[src/rtl/dmem_arbiter_if.sv]
// -----------------------------------------------------------------------------
// dmem_arbiter_if
//   Groups the two requester ports and the memory-side bus of dmem_arbiter.
//
//   slave  modport : the arbiter's view. It takes the requests and the memory
//                    read data. It drives the grants, the read returns and the
//                    memory controls.
//   master modport : the surrounding system's view. This covers port A (the
//                    load/store unit), port B (the debug/DMA loader) and the
//                    memory's read-data return.
//
//   Signals per requester x in {a, b}:
//     x_req, x_wen, x_lock, x_addr[AW], x_wdata[DW]  -> arbiter
//     x_gnt, x_rvalid, x_rdata[DW]                   <- arbiter
//   Memory side:
//     mem_rst, mem_wen, mem_addr[AW], mem_wdata[DW]  <- arbiter
//     mem_rdata[DW] (valid the cycle after the addr) -> arbiter
// -----------------------------------------------------------------------------
`ifndef ISIZE
`define ISIZE 16
`endif
`ifndef DSIZE
`define DSIZE 16
`endif

interface dmem_arbiter_if #(
    parameter int AW = `ISIZE,
    parameter int DW = `DSIZE
);
    // port A
    logic          a_req;
    logic          a_wen;
    logic          a_lock;
    logic [AW-1:0] a_addr;
    logic [DW-1:0] a_wdata;
    logic          a_gnt;
    logic          a_rvalid;
    logic [DW-1:0] a_rdata;
    // port B
    logic          b_req;
    logic          b_wen;
    logic          b_lock;
    logic [AW-1:0] b_addr;
    logic [DW-1:0] b_wdata;
    logic          b_gnt;
    logic          b_rvalid;
    logic [DW-1:0] b_rdata;
    // memory
    logic          mem_rst;
    logic          mem_wen;
    logic [AW-1:0] mem_addr;
    logic [DW-1:0] mem_wdata;
    logic [DW-1:0] mem_rdata;

    modport slave (
        input  a_req, a_wen, a_lock, a_addr, a_wdata,
        input  b_req, b_wen, b_lock, b_addr, b_wdata,
        input  mem_rdata,
        output a_gnt, a_rvalid, a_rdata,
        output b_gnt, b_rvalid, b_rdata,
        output mem_rst, mem_wen, mem_addr, mem_wdata
    );

    modport master (
        output a_req, a_wen, a_lock, a_addr, a_wdata,
        output b_req, b_wen, b_lock, b_addr, b_wdata,
        output mem_rdata,
        input  a_gnt, a_rvalid, a_rdata,
        input  b_gnt, b_rvalid, b_rdata,
        input  mem_rst, mem_wen, mem_addr, mem_wdata
    );
endinterface

[src/rtl/dmem_arbiter.sv]
// -----------------------------------------------------------------------------
// dmem_arbiter
//   Shares one single-port data memory between port A (core load/store unit)
//   and port B (debug/DMA loader). The memory has a registered read address.
//   Its reset is active-high and synchronous, and that reset loads its image.
//
//   Arbitration is round-robin. A requester may assert x_lock to keep
//   ownership across beats. Ownership ends when the owner drops lock or req,
//   or after MAX_LOCK consecutive grants. The block also returns per-port
//   read-valid strobes. It holds the memory in reset for two clock edges after
//   rst is released.
//
//   Ports:
//     clk        clock
//     rst        asynchronous, active-low reset
//     bus        dmem_arbiter_if.slave (requester ports A/B + memory bus)
//   Optional (macro DMEM_ARB_STATS_EN):
//     clr_stats  clears both grant counters (wins over an increment)
//     a_cnt      saturating 16-bit count of grants to port A
//     b_cnt      saturating 16-bit count of grants to port B
// -----------------------------------------------------------------------------
`ifndef ISIZE
`define ISIZE 16
`endif
`ifndef DSIZE
`define DSIZE 16
`endif

module dmem_arbiter #(
    parameter int AW       = `ISIZE,
    parameter int DW       = `DSIZE,
    parameter int MAX_LOCK = 8          // 1..255
) (
    input  logic                clk,
    input  logic                rst,
    dmem_arbiter_if.slave       bus
`ifdef DMEM_ARB_STATS_EN
    ,
    input  logic                clr_stats,
    output logic [15:0]         a_cnt,
    output logic [15:0]         b_cnt
`endif
);

    // Arbiter states
    localparam logic [1:0] ST_IDLE  = 2'd0;
    localparam logic [1:0] ST_OWN_A = 2'd1;
    localparam logic [1:0] ST_OWN_B = 2'd2;

    localparam logic PORT_A = 1'b0;
    localparam logic PORT_B = 1'b1;

    // Number of post-reset edges during which the memory reset is held high
    localparam logic [1:0] INIT_EDGES = 2'd2;

    // ------------------------------------------------------------------
    // Registers
    // ------------------------------------------------------------------
    logic [1:0]    r_state;
    logic          r_last;        // port granted most recently
    logic [7:0]    r_lock_cnt;    // consecutive grants under the current lock
    logic [1:0]    r_init_cnt;    // edges seen since rst released (saturates)
    logic [AW-1:0] r_mem_addr;    // address held when no grant
    logic [DW-1:0] r_mem_wdata;   // write data held when no grant
    logic          r_rv_valid;    // a read was granted last cycle
    logic          r_rv_port;     // ... and this is its port
    logic [DW-1:0] r_a_rdata;     // last data returned to A
    logic [DW-1:0] r_b_rdata;     // last data returned to B

    // ------------------------------------------------------------------
    // Wires
    // ------------------------------------------------------------------
    logic          w_mem_rst;
    logic          w_a_gnt;
    logic          w_b_gnt;
    logic          w_gnt;
    logic          w_gnt_port;
    logic          w_gnt_wen;
    logic          w_gnt_lock;
    logic [AW-1:0] w_gnt_addr;
    logic [DW-1:0] w_gnt_wdata;
    logic          w_owner;       // owner port when in an OWN state
    logic          w_owner_req;
    logic          w_owner_lock;
    logic          w_a_rvalid;
    logic          w_b_rvalid;
    logic [1:0]    w_state_nxt;
    logic          w_last_nxt;
    logic [7:0]    w_lock_cnt_nxt;

    // The memory stays in reset until two edges after rst is released.
    // All grants are suppressed during that time.
    assign w_mem_rst = (r_init_cnt != INIT_EDGES);

    // ------------------------------------------------------------------
    // Grant selection
    // ------------------------------------------------------------------
    always_comb begin
        // NOTE: every output of an always_comb gets a default first; a path
        // that leaves a signal unassigned would otherwise infer a latch.
        w_a_gnt = 1'b0;
        w_b_gnt = 1'b0;
        if (!w_mem_rst) begin
            case (r_state)
                ST_OWN_A: w_a_gnt = bus.a_req;
                ST_OWN_B: w_b_gnt = bus.b_req;
                default: begin
                    if (bus.a_req && bus.b_req) begin
                        // Tie: the port that was not served last wins
                        if (r_last == PORT_B) w_a_gnt = 1'b1;
                        else                  w_b_gnt = 1'b1;
                    end else begin
                        w_a_gnt = bus.a_req;
                        w_b_gnt = bus.b_req;
                    end
                end
            endcase
        end
    end

    assign w_gnt       = w_a_gnt | w_b_gnt;
    assign w_gnt_port  = w_b_gnt ? PORT_B : PORT_A;
    assign w_gnt_wen   = w_b_gnt ? bus.b_wen   : bus.a_wen;
    assign w_gnt_lock  = w_b_gnt ? bus.b_lock  : bus.a_lock;
    assign w_gnt_addr  = w_b_gnt ? bus.b_addr  : bus.a_addr;
    assign w_gnt_wdata = w_b_gnt ? bus.b_wdata : bus.a_wdata;

    assign w_owner      = (r_state == ST_OWN_B) ? PORT_B : PORT_A;
    assign w_owner_req  = (w_owner == PORT_B) ? bus.b_req  : bus.a_req;
    assign w_owner_lock = (w_owner == PORT_B) ? bus.b_lock : bus.a_lock;

    // ------------------------------------------------------------------
    // Ownership / round-robin state update
    // ------------------------------------------------------------------
    always_comb begin
        w_state_nxt    = r_state;
        w_last_nxt     = r_last;
        w_lock_cnt_nxt = r_lock_cnt;
        case (r_state)
            ST_OWN_A, ST_OWN_B: begin
                if (!w_owner_req) begin
                    // Owner went away: release, and give the other port the next tie
                    w_state_nxt    = ST_IDLE;
                    w_last_nxt     = w_owner;
                    w_lock_cnt_nxt = 8'd0;
                end else if (w_gnt) begin
                    w_last_nxt = w_owner;
                    // Stay only if the owner still locks and has not used up
                    // its MAX_LOCK consecutive grants with this beat.
                    if (w_owner_lock && (int'(r_lock_cnt) + 1 < MAX_LOCK)) begin
                        w_lock_cnt_nxt = r_lock_cnt + 8'd1;
                    end else begin
                        w_state_nxt    = ST_IDLE;
                        w_lock_cnt_nxt = 8'd0;
                    end
                end
            end
            default: begin
                if (w_gnt) begin
                    w_last_nxt = w_gnt_port;
                    // A lock with MAX_LOCK=1 already ends at this first grant
                    if (w_gnt_lock && (MAX_LOCK > 1)) begin
                        w_state_nxt    = (w_gnt_port == PORT_B) ? ST_OWN_B : ST_OWN_A;
                        w_lock_cnt_nxt = 8'd1;
                    end
                end
            end
        endcase
    end

    // ------------------------------------------------------------------
    // Read-return pipeline (1 deep, matches the memory's read latency)
    // ------------------------------------------------------------------
    assign w_a_rvalid = r_rv_valid && (r_rv_port == PORT_A);
    assign w_b_rvalid = r_rv_valid && (r_rv_port == PORT_B);

    always_ff @(posedge clk or negedge rst) begin
        if (!rst) begin
            r_state     <= ST_IDLE;
            r_last      <= PORT_B;
            r_lock_cnt  <= 8'd0;
            r_init_cnt  <= 2'd0;
            r_mem_addr  <= '0;
            r_mem_wdata <= '0;
            r_rv_valid  <= 1'b0;
            r_rv_port   <= PORT_A;
            r_a_rdata   <= '0;
            r_b_rdata   <= '0;
        end else begin
            // NOTE: sequential state uses non-blocking assignments, so every
            // register here samples the values from before this edge.
            r_state    <= w_state_nxt;
            r_last     <= w_last_nxt;
            r_lock_cnt <= w_lock_cnt_nxt;
            if (r_init_cnt != INIT_EDGES) begin
                r_init_cnt <= r_init_cnt + 2'd1;
            end
            if (w_gnt) begin
                r_mem_addr  <= w_gnt_addr;
                r_mem_wdata <= w_gnt_wdata;
            end
            r_rv_valid <= w_gnt && !w_gnt_wen;
            r_rv_port  <= w_gnt_port;
            if (w_a_rvalid) r_a_rdata <= bus.mem_rdata;
            if (w_b_rvalid) r_b_rdata <= bus.mem_rdata;
        end
    end

    // ------------------------------------------------------------------
    // Outputs
    // ------------------------------------------------------------------
    assign bus.a_gnt     = w_a_gnt;
    assign bus.b_gnt     = w_b_gnt;
    assign bus.a_rvalid  = w_a_rvalid;
    assign bus.b_rvalid  = w_b_rvalid;
    // Data passes straight through in the valid cycle and is held afterwards
    assign bus.a_rdata   = w_a_rvalid ? bus.mem_rdata : r_a_rdata;
    assign bus.b_rdata   = w_b_rvalid ? bus.mem_rdata : r_b_rdata;

    assign bus.mem_rst   = w_mem_rst;
    assign bus.mem_wen   = w_gnt && w_gnt_wen;
    assign bus.mem_addr  = w_gnt ? w_gnt_addr  : r_mem_addr;
    assign bus.mem_wdata = w_gnt ? w_gnt_wdata : r_mem_wdata;

`ifdef DMEM_ARB_STATS_EN
    // ------------------------------------------------------------------
    // Grant statistics
    // ------------------------------------------------------------------
    logic [15:0] r_a_cnt;
    logic [15:0] r_b_cnt;

    always_ff @(posedge clk or negedge rst) begin
        if (!rst) begin
            r_a_cnt <= 16'd0;
            r_b_cnt <= 16'd0;
        end else if (clr_stats) begin
            r_a_cnt <= 16'd0;
            r_b_cnt <= 16'd0;
        end else begin
            if (w_a_gnt && (r_a_cnt != 16'hFFFF)) r_a_cnt <= r_a_cnt + 16'd1;
            if (w_b_gnt && (r_b_cnt != 16'hFFFF)) r_b_cnt <= r_b_cnt + 16'd1;
        end
    end

    assign a_cnt = r_a_cnt;
    assign b_cnt = r_b_cnt;
`endif

endmodule

[src/flat_wrapper.sv]
// flat-port wrapper written by rule: the top's interface ports become plain ports
module dmem_arbiter_flat 
#(
    parameter int AW       = `ISIZE,
    parameter int DW       = `DSIZE,
    parameter int MAX_LOCK = 8                   
)
  (clk, rst, bus_a_req, bus_a_wen, bus_a_lock, bus_a_addr, bus_a_wdata, bus_b_req, bus_b_wen, bus_b_lock, bus_b_addr, bus_b_wdata, bus_mem_rdata, bus_a_gnt, bus_a_rvalid, bus_a_rdata, bus_b_gnt, bus_b_rvalid, bus_b_rdata, bus_mem_rst, bus_mem_wen, bus_mem_addr, bus_mem_wdata);
  dmem_arbiter_if #(.AW(AW), .DW(DW)) bus_i ();
  input  logic clk;
  input  logic rst;
  input wire logic [$bits(bus_i.a_req)-1:0] bus_a_req;
  input wire logic [$bits(bus_i.a_wen)-1:0] bus_a_wen;
  input wire logic [$bits(bus_i.a_lock)-1:0] bus_a_lock;
  input wire logic [$bits(bus_i.a_addr)-1:0] bus_a_addr;
  input wire logic [$bits(bus_i.a_wdata)-1:0] bus_a_wdata;
  input wire logic [$bits(bus_i.b_req)-1:0] bus_b_req;
  input wire logic [$bits(bus_i.b_wen)-1:0] bus_b_wen;
  input wire logic [$bits(bus_i.b_lock)-1:0] bus_b_lock;
  input wire logic [$bits(bus_i.b_addr)-1:0] bus_b_addr;
  input wire logic [$bits(bus_i.b_wdata)-1:0] bus_b_wdata;
  input wire logic [$bits(bus_i.mem_rdata)-1:0] bus_mem_rdata;
  output wire logic [$bits(bus_i.a_gnt)-1:0] bus_a_gnt;
  output wire logic [$bits(bus_i.a_rvalid)-1:0] bus_a_rvalid;
  output wire logic [$bits(bus_i.a_rdata)-1:0] bus_a_rdata;
  output wire logic [$bits(bus_i.b_gnt)-1:0] bus_b_gnt;
  output wire logic [$bits(bus_i.b_rvalid)-1:0] bus_b_rvalid;
  output wire logic [$bits(bus_i.b_rdata)-1:0] bus_b_rdata;
  output wire logic [$bits(bus_i.mem_rst)-1:0] bus_mem_rst;
  output wire logic [$bits(bus_i.mem_wen)-1:0] bus_mem_wen;
  output wire logic [$bits(bus_i.mem_addr)-1:0] bus_mem_addr;
  output wire logic [$bits(bus_i.mem_wdata)-1:0] bus_mem_wdata;
  assign bus_i.a_req = bus_a_req;
  assign bus_i.a_wen = bus_a_wen;
  assign bus_i.a_lock = bus_a_lock;
  assign bus_i.a_addr = bus_a_addr;
  assign bus_i.a_wdata = bus_a_wdata;
  assign bus_i.b_req = bus_b_req;
  assign bus_i.b_wen = bus_b_wen;
  assign bus_i.b_lock = bus_b_lock;
  assign bus_i.b_addr = bus_b_addr;
  assign bus_i.b_wdata = bus_b_wdata;
  assign bus_i.mem_rdata = bus_mem_rdata;
  assign bus_a_gnt = bus_i.a_gnt;
  assign bus_a_rvalid = bus_i.a_rvalid;
  assign bus_a_rdata = bus_i.a_rdata;
  assign bus_b_gnt = bus_i.b_gnt;
  assign bus_b_rvalid = bus_i.b_rvalid;
  assign bus_b_rdata = bus_i.b_rdata;
  assign bus_mem_rst = bus_i.mem_rst;
  assign bus_mem_wen = bus_i.mem_wen;
  assign bus_mem_addr = bus_i.mem_addr;
  assign bus_mem_wdata = bus_i.mem_wdata;
  dmem_arbiter #(.AW(AW), .DW(DW), .MAX_LOCK(MAX_LOCK)) u_core (.clk(clk), .rst(rst), .bus(bus_i));
endmodule
[config.mk]
export PLATFORM = asap7
export DESIGN_NAME = dmem_arbiter_flat
export DESIGN_NICKNAME = d
export VERILOG_FILES = /design/src/rtl/dmem_arbiter_if.sv /design/src/rtl/dmem_arbiter.sv /design/src/flat_wrapper.sv
export SDC_FILE = /design/constraint.sdc
export NUM_CORES = 1
export LEC_CHECK = 0
export BUFFER_PORTS_ARGS = -buffer_cell BUFx2_ASAP7_75t_R
export CAP_MARGIN = 20
export CELL_PAD_IN_SITES_DETAIL_PLACEMENT = 0
export CELL_PAD_IN_SITES_GLOBAL_PLACEMENT = 1
export CORE_ASPECT_RATIO = 1.25
export CORE_MARGIN = 1.5
export CORE_UTILIZATION = 32
export CORNER = BC
export CTS_CLUSTER_DIAMETER = 40
export DETAILED_ROUTE_END_ITERATION = 16
export PLACE_DENSITY_LB_ADDON = 0.05
export SLEW_MARGIN = 10
export SYNTH_ARGS = -nofsm -noshare
export SYNTH_HDL_FRONTEND = slang
export SYNTH_SLANG_ARGS = --single-unit
export TNS_END_PERCENT = 1
[constraint.sdc]
# times in ps, capacitances in fF
create_clock -name clk -period 700 [get_ports clk]
set_input_delay 105 -clock clk [delete_from_list [all_inputs] [get_ports clk]]
set_output_delay 105 -clock clk [all_outputs]
set_load 3 [all_outputs]
==> results of run 1 <==
[synthesized netlist by cell type, types with 3 or more instances]
master / n / area, sq um
OA21x2: 33 / 3.37
BUFx2: 18 / 1.31
INVx1: 42 / 1.84
NOR2x1: 5 / 0.437
OR4x1: 3 / 0.306
DFFASRHQNx1: 74 / 28.1
AO21x1: 34 / 2.97
NAND2x1: 37 / 3.24
AND2x2: 10 / 0.875
AO32x1: 32 / 3.73
OAI21x1: 3 / 0.350
[critical path, delay by kind of cell, from the launching register on]
family / cells / cell delay (ps)
and+or+nand+nor: 3 / 178
AOI/OAI and AO/OA: 2 / 45
buffers and inverters: 3 / 69
DFF: 1 / 63
[area by class of cell]
cell class	instances	area, sq um
inverters	45	2.04
clock inverters	6	0.496
tie cells	74	3.24
well taps	102	2.97
multi-input cells	175	18.1
clock buffers	10	0.991
repair buffers	159	11.6
flip-flops and latches	74	28.1
fillers	824	85.0
[layer usage]
layer	GRT usage	vias to the layer above
M1	-	1456
M5	0.0440	0
M6	0	0
M7	0	-
M2	0.119	2100
M3	0.131	240
M4	0.0347	114
[registers in the layout, indices dropped and copies added (netlist names)]
signal / flops
u_core.r_a_rdata: 16
u_core.r_lock_cnt: 3
u_core.r_mem_wdata: 16
u_core.r_last: 1
u_core.r_rv_valid: 1
u_core.r_init_cnt: 2
u_core.r_mem_addr: 16
u_core.r_state: 2
u_core.r_rv_port: 1
u_core.r_b_rdata: 16
[kinds of logic after synthesis]
kind of cell,Yosys count,synth area share
compound gates,113,0.247
flops,74,0.566
buf+inv,64,0.0694
simple gates,61,0.114
xor+xnor,1,0.00323
other cells,1,0.000882
[worst min path at each step]
stage / startpoint / endpoint
6_report: u_core.r_lock_cnt[2] / u_core.r_lock_cnt[2]
5_1_grt: u_core.r_lock_cnt[2] / u_core.r_lock_cnt[2]
4_1_cts: u_core.r_lock_cnt[2] / u_core.r_lock_cnt[2]
3_5_place_dp: u_core.r_lock_cnt[2] / u_core.r_lock_cnt[2]
3_3_place_gp: u_core.r_lock_cnt[2] / u_core.r_lock_cnt[2]
2_1_floorplan: u_core.r_lock_cnt[2] / u_core.r_lock_cnt[2]
[metrics by stage]
step	instances	hold WS, ps	cell area [sq um]	setup slack [ps]
5_1_grt	645	41.8	67.5	155
2_1_floorplan	387	37.8	52.8	352
3_5_place_dp	629	39.4	66.0	185
4_1_cts	645	40.1	67.5	176
3_3_place_gp	629	39.3	66.0	191
6_report	645	40.4	67.5	178
[power breakdown]
part	total, mW	switching, mW	internal [mW]
sequential	0.305	0.0354	0.270
combinational	0.463	0.254	0.208
clock	0.0975	0.0598	0.0377
==> flow_summary_export.csv, run 1 <==
group,metric,value,unit
critical_path,critPathKind,"reg2out",
sta,rsz0062_at_grt,"no",
global_routing,grt_pass1_vias,3870,
yosys,yosys_warnings,1,
floorplanning,rows,51,
yosys,seq_area_frac_synth,0.566,
power_and_ir_drop,power.density,12800,nW/um^2
sta,finalClockSkew,3.61,ps
yosys,netlist_area,49.6,sq um
drt,drt-initial-drc-count,71,
power_and_ir_drop,p_total,0.866,mW
drt,first_pass_iters,4,
clock_tree,cts_tree,"done",
floorplanning,die_area,239,sq um
power_and_ir_drop,irDropWorstVdd,3.99,mV
sta,fmax,1.92,GHz
yosys,synth-main-ff-cell,"DFFASRHQNx1",
clock_tree,clk_pin_slew,19,ps
cells_and_area,layout-drive-gt1-share,0.420,
sta,drv_slew,0,
critical_path,cp.arrival,417,ps
critical_path,r2r-start,"u_core.r_state[1]",
drt,wl_per_cell,2.04,um
yosys,avgSynthCellArea,0.158,sq um
min_path,hold_path_class,"reg2reg",
clock_tree,htreeDepth,3,
critical_path,critical_path.max_fanout,35,
min_path,hold_path_depth,1,
sta,finalHoldViolCount,0,
sta,min_period,522,ps
drt,ant_nets,0,
clock_tree,cts_setup_buffers,0,
global_routing,grt_max_degree,39,
sta,fin_tns_setup,0,ps
cells_and_area,layout.cells.most_common_list,"BUFx2 (158), DFFASRHQNx1 (74), TIEHIx1 (74), INVx1 (42), NAND2x1 (37)",
run_status,outcome,"completed",
floorplanning,core-area,152,sq um
sta,min_period_over_period,0.745,
critical_path,critPathLaunchType,"flip-flop",
yosys,synthCells,314,
critical_path,critPathLaunch,"u_core.r_state[1]",
run,maxCapViolCount,0,
drt,wl_m2,431,um
cells_and_area,fin_nets,626,
placed_design,place_congestion,0.589,
cells_and_area,final_util,0.443,
yosys,synth_cell_type_count,30,
critical_path,reg2reg_to,"u_core.r_mem_wdata[15]",
drt,route.detailed.drc,0,
placed_design,hpwl,1040,um
drt,drt_wl_total,1320,um
critical_path,cpMostUsedCell,"NOR2x1",
clock_tree,root_buffer,"BUFx4",
placed_design,port-buffer-count,157,
drt,top_layer,"M5",
drt,m4WireLength,125,um
clock_tree,cts-resized-gates,0,
critical_path,slowest_stage,"NOR2x1",
cells_and_area,layout_commonest_cell,"BUFx2",
cells_and_area,antenna_cells,0,
global_routing,grt_first_pass_wirelength,1980,um
global_routing,grt_overflow_total,0,
clock_tree,cts.sinks,74,
yosys,synthArstFlopShare,1.00,
floorplanning,die_h,16.9,um
yosys,ys_ff_latch,74,
clock_tree,cts_buffers,9,
drt,routed_via_density,6.06,
drt,wl_m3,625,um
floorplanning,io_pins,158,
critical_path,crit_path_end_kind,"primary output",
power_and_ir_drop,p_leak,29.0,nW
global_routing,track_usage,0.0665,
critical_path,rrSetupSlack,335,ps
cells_and_area,syn_to_final_growth,36.0,%
critical_path,crit_chain,"INVx4 -> OA21x2 -> AND2x2 -> NOR2x1 -> NOR2x1 -> BUFx3 -> AO21x1 -> BUFx2",
clock_tree,cts_buffer_depth,2,
critical_path,cpPeakStageDelay,79,ps
sta,slew_headroom,0.301,
critical_path,setup.worst_path.end,"bus_mem_wdata[9]",
critical_path,worstRegToRegCells,7,
sta,setup_viol,0,
floorplanning,die_x,14.1,um
clock_tree,cts_hold_buf,0,
drt,vias,3910,
floorplanning,start_util,0.325,
critical_path,required,595,ps
sta,tightest_slew,224,ps
clock_tree,clock_latency,47,ps
Note: power is estimated with default switching activity, not from simulation.
==> run 2, diff against run 1 <==
==> constraint.sdc (replaced) <==
# times in ps, capacitances in fF
create_clock -name clk -period 510 [get_ports clk]
set_input_delay 76.5 -clock clk [delete_from_list [all_inputs] [get_ports clk]]
set_output_delay 76.5 -clock clk [all_outputs]
set_load 3 [all_outputs]
==> flow_summary_export.csv, run 2 (synthesis gave the netlist of run 1 again) <==
group,metric,value,unit
run_status,outcome,"completed",
cells_and_area,layout.cells.most_common_list,"BUFx2 (157), DFFASRHQNx1 (74), TIEHIx1 (74), INVx1 (42), NAND2x1 (37)",
critical_path,r2r-start,"u_core.r_state[1]",
critical_path,critPathKind,"reg2out",
cells_and_area,syn_to_final_growth,37.0,%
placed_design,dpl.cell_count,630,
global_routing,grt_first_pass_wirelength,1990,um
sta,whs,40.0,ps
sta,setup_viol,0,
critical_path,reg2reg_to,"u_core.r_mem_addr[2]",
cells_and_area,layout_commonest_cell,"BUFx2",
drt,drt-initial-drc-count,83,
clock_tree,cts_hold_buf,0,
floorplanning,io_pins,158,
clock_tree,cts_tree,"done",
drt,vias,3908,
floorplanning,die_area,239,sq um
power_and_ir_drop,p_total,1.22,mW
min_path,hold_path_depth,1,
global_routing,grt_overflow_total,0,
floorplanning,core-area,152,sq um
critical_path,critical_path.max_fanout,34,
sta,finalClockSkew,3.09,ps
run,maxCapViolCount,0,
sta,min_period_over_period,0.845,
floorplanning,rows,51,
sta,fmax,2.32,GHz
power_and_ir_drop,power.density,17900,nW/um^2
clock_tree,cts_buffer_depth,2,
floorplanning,die_h,16.9,um
drt,wl_per_cell,2.06,um
drt,route.detailed.drc,0,
sta,finalHoldViolCount,0,
clock_tree,clk_pin_slew,18,ps
placed_design,place_congestion,0.566,
global_routing,grt_max_degree,39,
placed_design,place_area,66.1,sq um
clock_tree,cts_setup_buffers,0,
sta,drv_slew,0,
clock_tree,root_buffer,"BUFx4",
global_routing,track_usage,0.0670,
cells_and_area,final_util,0.446,
sta,min_period,431,ps
global_routing,grt_pass1_vias,3770,
placed_design,pre_cts_ws,119,ps
sta,fin_tns_setup,0,ps
min_path,hold_path_class,"reg2reg",
min_path,hold_start,"u_core.r_lock_cnt[2]",
critical_path,worstRegToRegCells,7,
sta,rsz0062_at_grt,"no",
sta,fin_ws,78.8,ps
floorplanning,start_util,0.325,
cells_and_area,finalInstanceArea,67.9,sq um
critical_path,crit_path_end_kind,"primary output",
cells_and_area,layout-drive-gt1-share,0.420,
power_and_ir_drop,p_leak,29.5,nW
critical_path,critPathLaunchType,"flip-flop",
critical_path,cp.arrival,355,ps
clock_tree,cts.sinks,74,
drt,drt_wl_total,1330,um
clock_tree,clock_latency,47,ps
cells_and_area,fin_cells,645,
floorplanning,die_x,14.1,um
drt,ant_nets,0,
drt,first_pass_iters,3,
clock_tree,cts-resized-gates,0,
placed_design,port-buffer-count,157,
cells_and_area,fin_nets,627,
power_and_ir_drop,irDropWorstVdd,6.09,mV
drt,routed_via_density,6.06,
critical_path,required,434,ps
critical_path,rrSetupSlack,216,ps
cells_and_area,antenna_cells,0,
min_path,holdPathEnd,"u_core.r_lock_cnt[2]",
clock_tree,htreeDepth,3,
sta,tightest_slew,210,ps
clock_tree,cts_buffers,9,
sta,slew_headroom,0.343,
placed_design,hpwl,1010,um
critical_path,critPathLaunch,"u_core.r_state[1]",
-- run 2: per-layer routing --
layer | routed length, um | track usage | vias up
M7 | 0 | 0 | -
M6 | 0 | 0 | 0
M5 | 141 | 0.0459 | 0
M4 | 142 | 0.0336 | 116
M3 | 617 | 0.128 | 269
M2 | 426 | 0.124 | 2066
M1 | - | - | 1457
-- run 2: report_power, final --
group          leakage [nW]  internal (mW)  total, mW  switching [mW]
registers              8.81          0.371      0.418          0.0476
clock network          1.53         0.0848      0.163          0.0786
logic                  19.2          0.285      0.634           0.349
total                  29.5          0.741       1.22           0.475
-- run 2: critical path, stage by stage, from the launching register on --
cell and delay [ps]:
DFFASRHQNx1 63, INVx4 14, OA21x2 23, AND2x2 46, NOR2x1 45, BUFx3 35
AO32x1 33, AO21x1 19, BUFx2 18
-- run 2: worst max path at each step --
| stage | endpoint | slack [ps] |
|---|---|---|
| after floorplan | bus_mem_addr[0] | 219 |
| after global placement | bus_mem_wdata[12] | 123 |
| after detailed placement | bus_mem_wdata[13] | 119 |
| after CTS | bus_mem_wdata[13] | 81 |
| after global routing | bus_mem_wdata[3] | 68 |
| final | bus_mem_addr[2] | 79 |
-- run 2: area by class of cell --
type	count	area, sq um
tap	102	2.97
sequential	74	28.1
timing repair buffer	160	11.7
multi-input combinational	175	18.1
clock buffer	12	1.62
tie	74	3.24
fill	855	84.5
clock inverter	3	0.233
inverter	45	2.04
==> run 3, diff against run 2 <==
==> constraint.sdc (replaced) <==
# times in ps, capacitances in fF
create_clock -name clk -period 355 [get_ports clk]
set_input_delay 53.25 -clock clk [delete_from_list [all_inputs] [get_ports clk]]
set_output_delay 53.25 -clock clk [all_outputs]
set_load 3 [all_outputs]
==> flow_summary_export.csv, run 3 (synthesis gave the netlist of run 1 again) <==
group,metric,value,unit
run_status,outcome,"completed",
floorplanning,die_x,14.1,um
sta,rsz0062_at_grt,"no",
sta,setup_viol,0,
global_routing,grt_overflow_total,0,
sta,tightest_slew,134,ps
power_and_ir_drop,seq_power_share,0.343,
cells_and_area,syn_to_final_growth,37.6,%
drt,drt_wl_total,1330,um
global_routing,grt_max_degree,40,
cells_and_area,fin_nets,630,
global_routing,grt_pass1_vias,3723,
sta,drv_slew,0,
drt,wl_per_cell,2.06,um
global_routing,grt_first_pass_wirelength,2000,um
sta,slew_headroom,0.580,
clock_tree,clk_pin_slew,19,ps
sta,finalHoldViolCount,0,
drt,route.detailed.drc,0,
power_and_ir_drop,clkPwrFrac,0.131,
floorplanning,io_pins,158,
cells_and_area,layout_commonest_cell,"BUFx2",
critical_path,crit_path_end_kind,"primary output",
power_and_ir_drop,p_sw_frac,0.393,
sta,min_period_over_period,0.965,
floorplanning,die_h,16.9,um
drt,first_pass_iters,4,
power_and_ir_drop,switchingPower,0.688,mW
power_and_ir_drop,irDropWorstVdd,8.67,mV
critical_path,required,302,ps
power_and_ir_drop,comb_power_share,0.526,
critical_path,worst-path-buf-inv,3,
clock_tree,cts.sinks,74,
critical_path,critPathKind,"reg2out",
power_and_ir_drop,p_leak,29.9,nW
critical_path,cpPeakStageDelay,62,ps
cells_and_area,layout-drive-gt1-share,0.423,
cells_and_area,layout.cells.most_common_list,"BUFx2 (157), DFFASRHQNx1 (74), TIEHIx1 (74), INVx1 (42), NAND2x1 (37)",
clock_tree,clock_latency,47,ps
drt,vias,3925,
placed_design,hpwl,1020,um
floorplanning,core-area,152,sq um
cells_and_area,antenna_cells,0,
critical_path,critPathLaunchType,"flip-flop",
power_and_ir_drop,intPower,1.06,mW
floorplanning,die_area,239,sq um
placed_design,port-buffer-count,157,
clock_tree,htreeDepth,3,
sta,min_period,342,ps
sta,finalClockSkew,3.34,ps
clock_tree,cts_buffer_depth,2,
clock_tree,cts_tree,"done",
sta,fin_ws,12.6,ps
run,maxCapViolCount,0,
critical_path,critical_path.max_fanout,34,
sta,fmax,2.92,GHz
critical_path,slowest_stage,"DFFASRHQNx1",
drt,ant_nets,0,
clock_tree,root_buffer,"BUFx4",
critical_path,cp.arrival,289,ps
cells_and_area,fill_cells,819,
clock_tree,cts_buffers,9,
floorplanning,start_util,0.325,
clock_tree,cts_hold_buf,0,
clock_tree,cts-resized-gates,0,
critical_path,crit_chain,"INVx4 -> NAND2x1 -> AND3x1 -> NOR2x1 -> BUFx3 -> AO32x1 -> AO21x1 -> BUFx2",
clock_tree,cts_setup_buffers,0,
drt,drt-initial-drc-count,103,
placed_design,place_congestion,0.535,
sta,fin_tns_setup,0,ps
drt,routed_via_density,6.06,
min_path,hold_path_class,"in2reg",
power_and_ir_drop,power.density,25600,nW/um^2
floorplanning,rows,51,
critical_path,cp_top_family,"flip-flops",
placed_design,pre_cts_ws,68.0,ps
global_routing,track_usage,0.0673,
run 3: layout make-up:
| class | instances | area, sq um | area share |
|---|---|---|---|
| multi-input cells | 175 | 18.1 | 0.264 |
| repair buffers | 163 | 12.1 | 0.177 |
| inverters | 45 | 2.04 | 0.0299 |
| clock buffers | 12 | 1.56 | 0.0229 |
| well taps | 102 | 2.97 | 0.0436 |
| clock inverters | 3 | 0.248 | 0.00363 |
| tie cells | 74 | 3.24 | 0.0474 |
| flip-flops and latches | 74 | 28.1 | 0.411 |
run 3: power groups by stage:
stage	combinational [mW]	sequential, mW	clock, mW
floorplan	0.666	0.605	0
global placement	0.930	0.610	0
detailed placement	0.932	0.612	0
CTS	0.934	0.602	0.234
global route	0.967	0.607	0.243
finish	0.920	0.601	0.229
run 3: path summary, 6_finish.rpt:
check	endpoint	cells past startpoint	slack [ps]	from
min in group asynchronous	u_core.r_b_rdata[8]	1	20	rst
worst min register to register	u_core.r_lock_cnt[2]	1	40	u_core.r_lock_cnt[2]
worst max register to register	u_core.r_lock_cnt[2]	7	86	u_core.r_state[1]
worst max-delay path	bus_mem_wdata[12]	8	13	u_core.r_state[1]
max in group asynchronous	u_core.r_a_rdata[11]	2	253	rst
worst min-delay path	u_core.r_mem_wdata[5]	2	18	bus_a_wdata[5]
run 3: stage by stage:
step           cells  hold slack (ps)  utilization  area [sq um]  power (mW)
2_1_floorplan    387             27.5            -          52.8        1.27
3_3_place_gp     633             39.7        0.436          66.4        1.54
3_5_place_dp     633             39.3        0.436          66.4        1.54
4_1_cts          648             17.1        0.448          68.2        1.77
5_1_grt          648             16.1        0.448          68.2        1.82
6_report         648             18.3        0.448          68.2        1.75
run 3: metal layers:
layer,vias to the layer above,wire length (um),track usage,part of all wire
M1,1463,-,-,-
M2,2088,441,0.125,0.33
M3,264,626,0.130,0.47
M4,110,135,0.0357,0.10
M5,0,129,0.0421,0.097
M6,0,0,0,0
M7,-,0,0,0
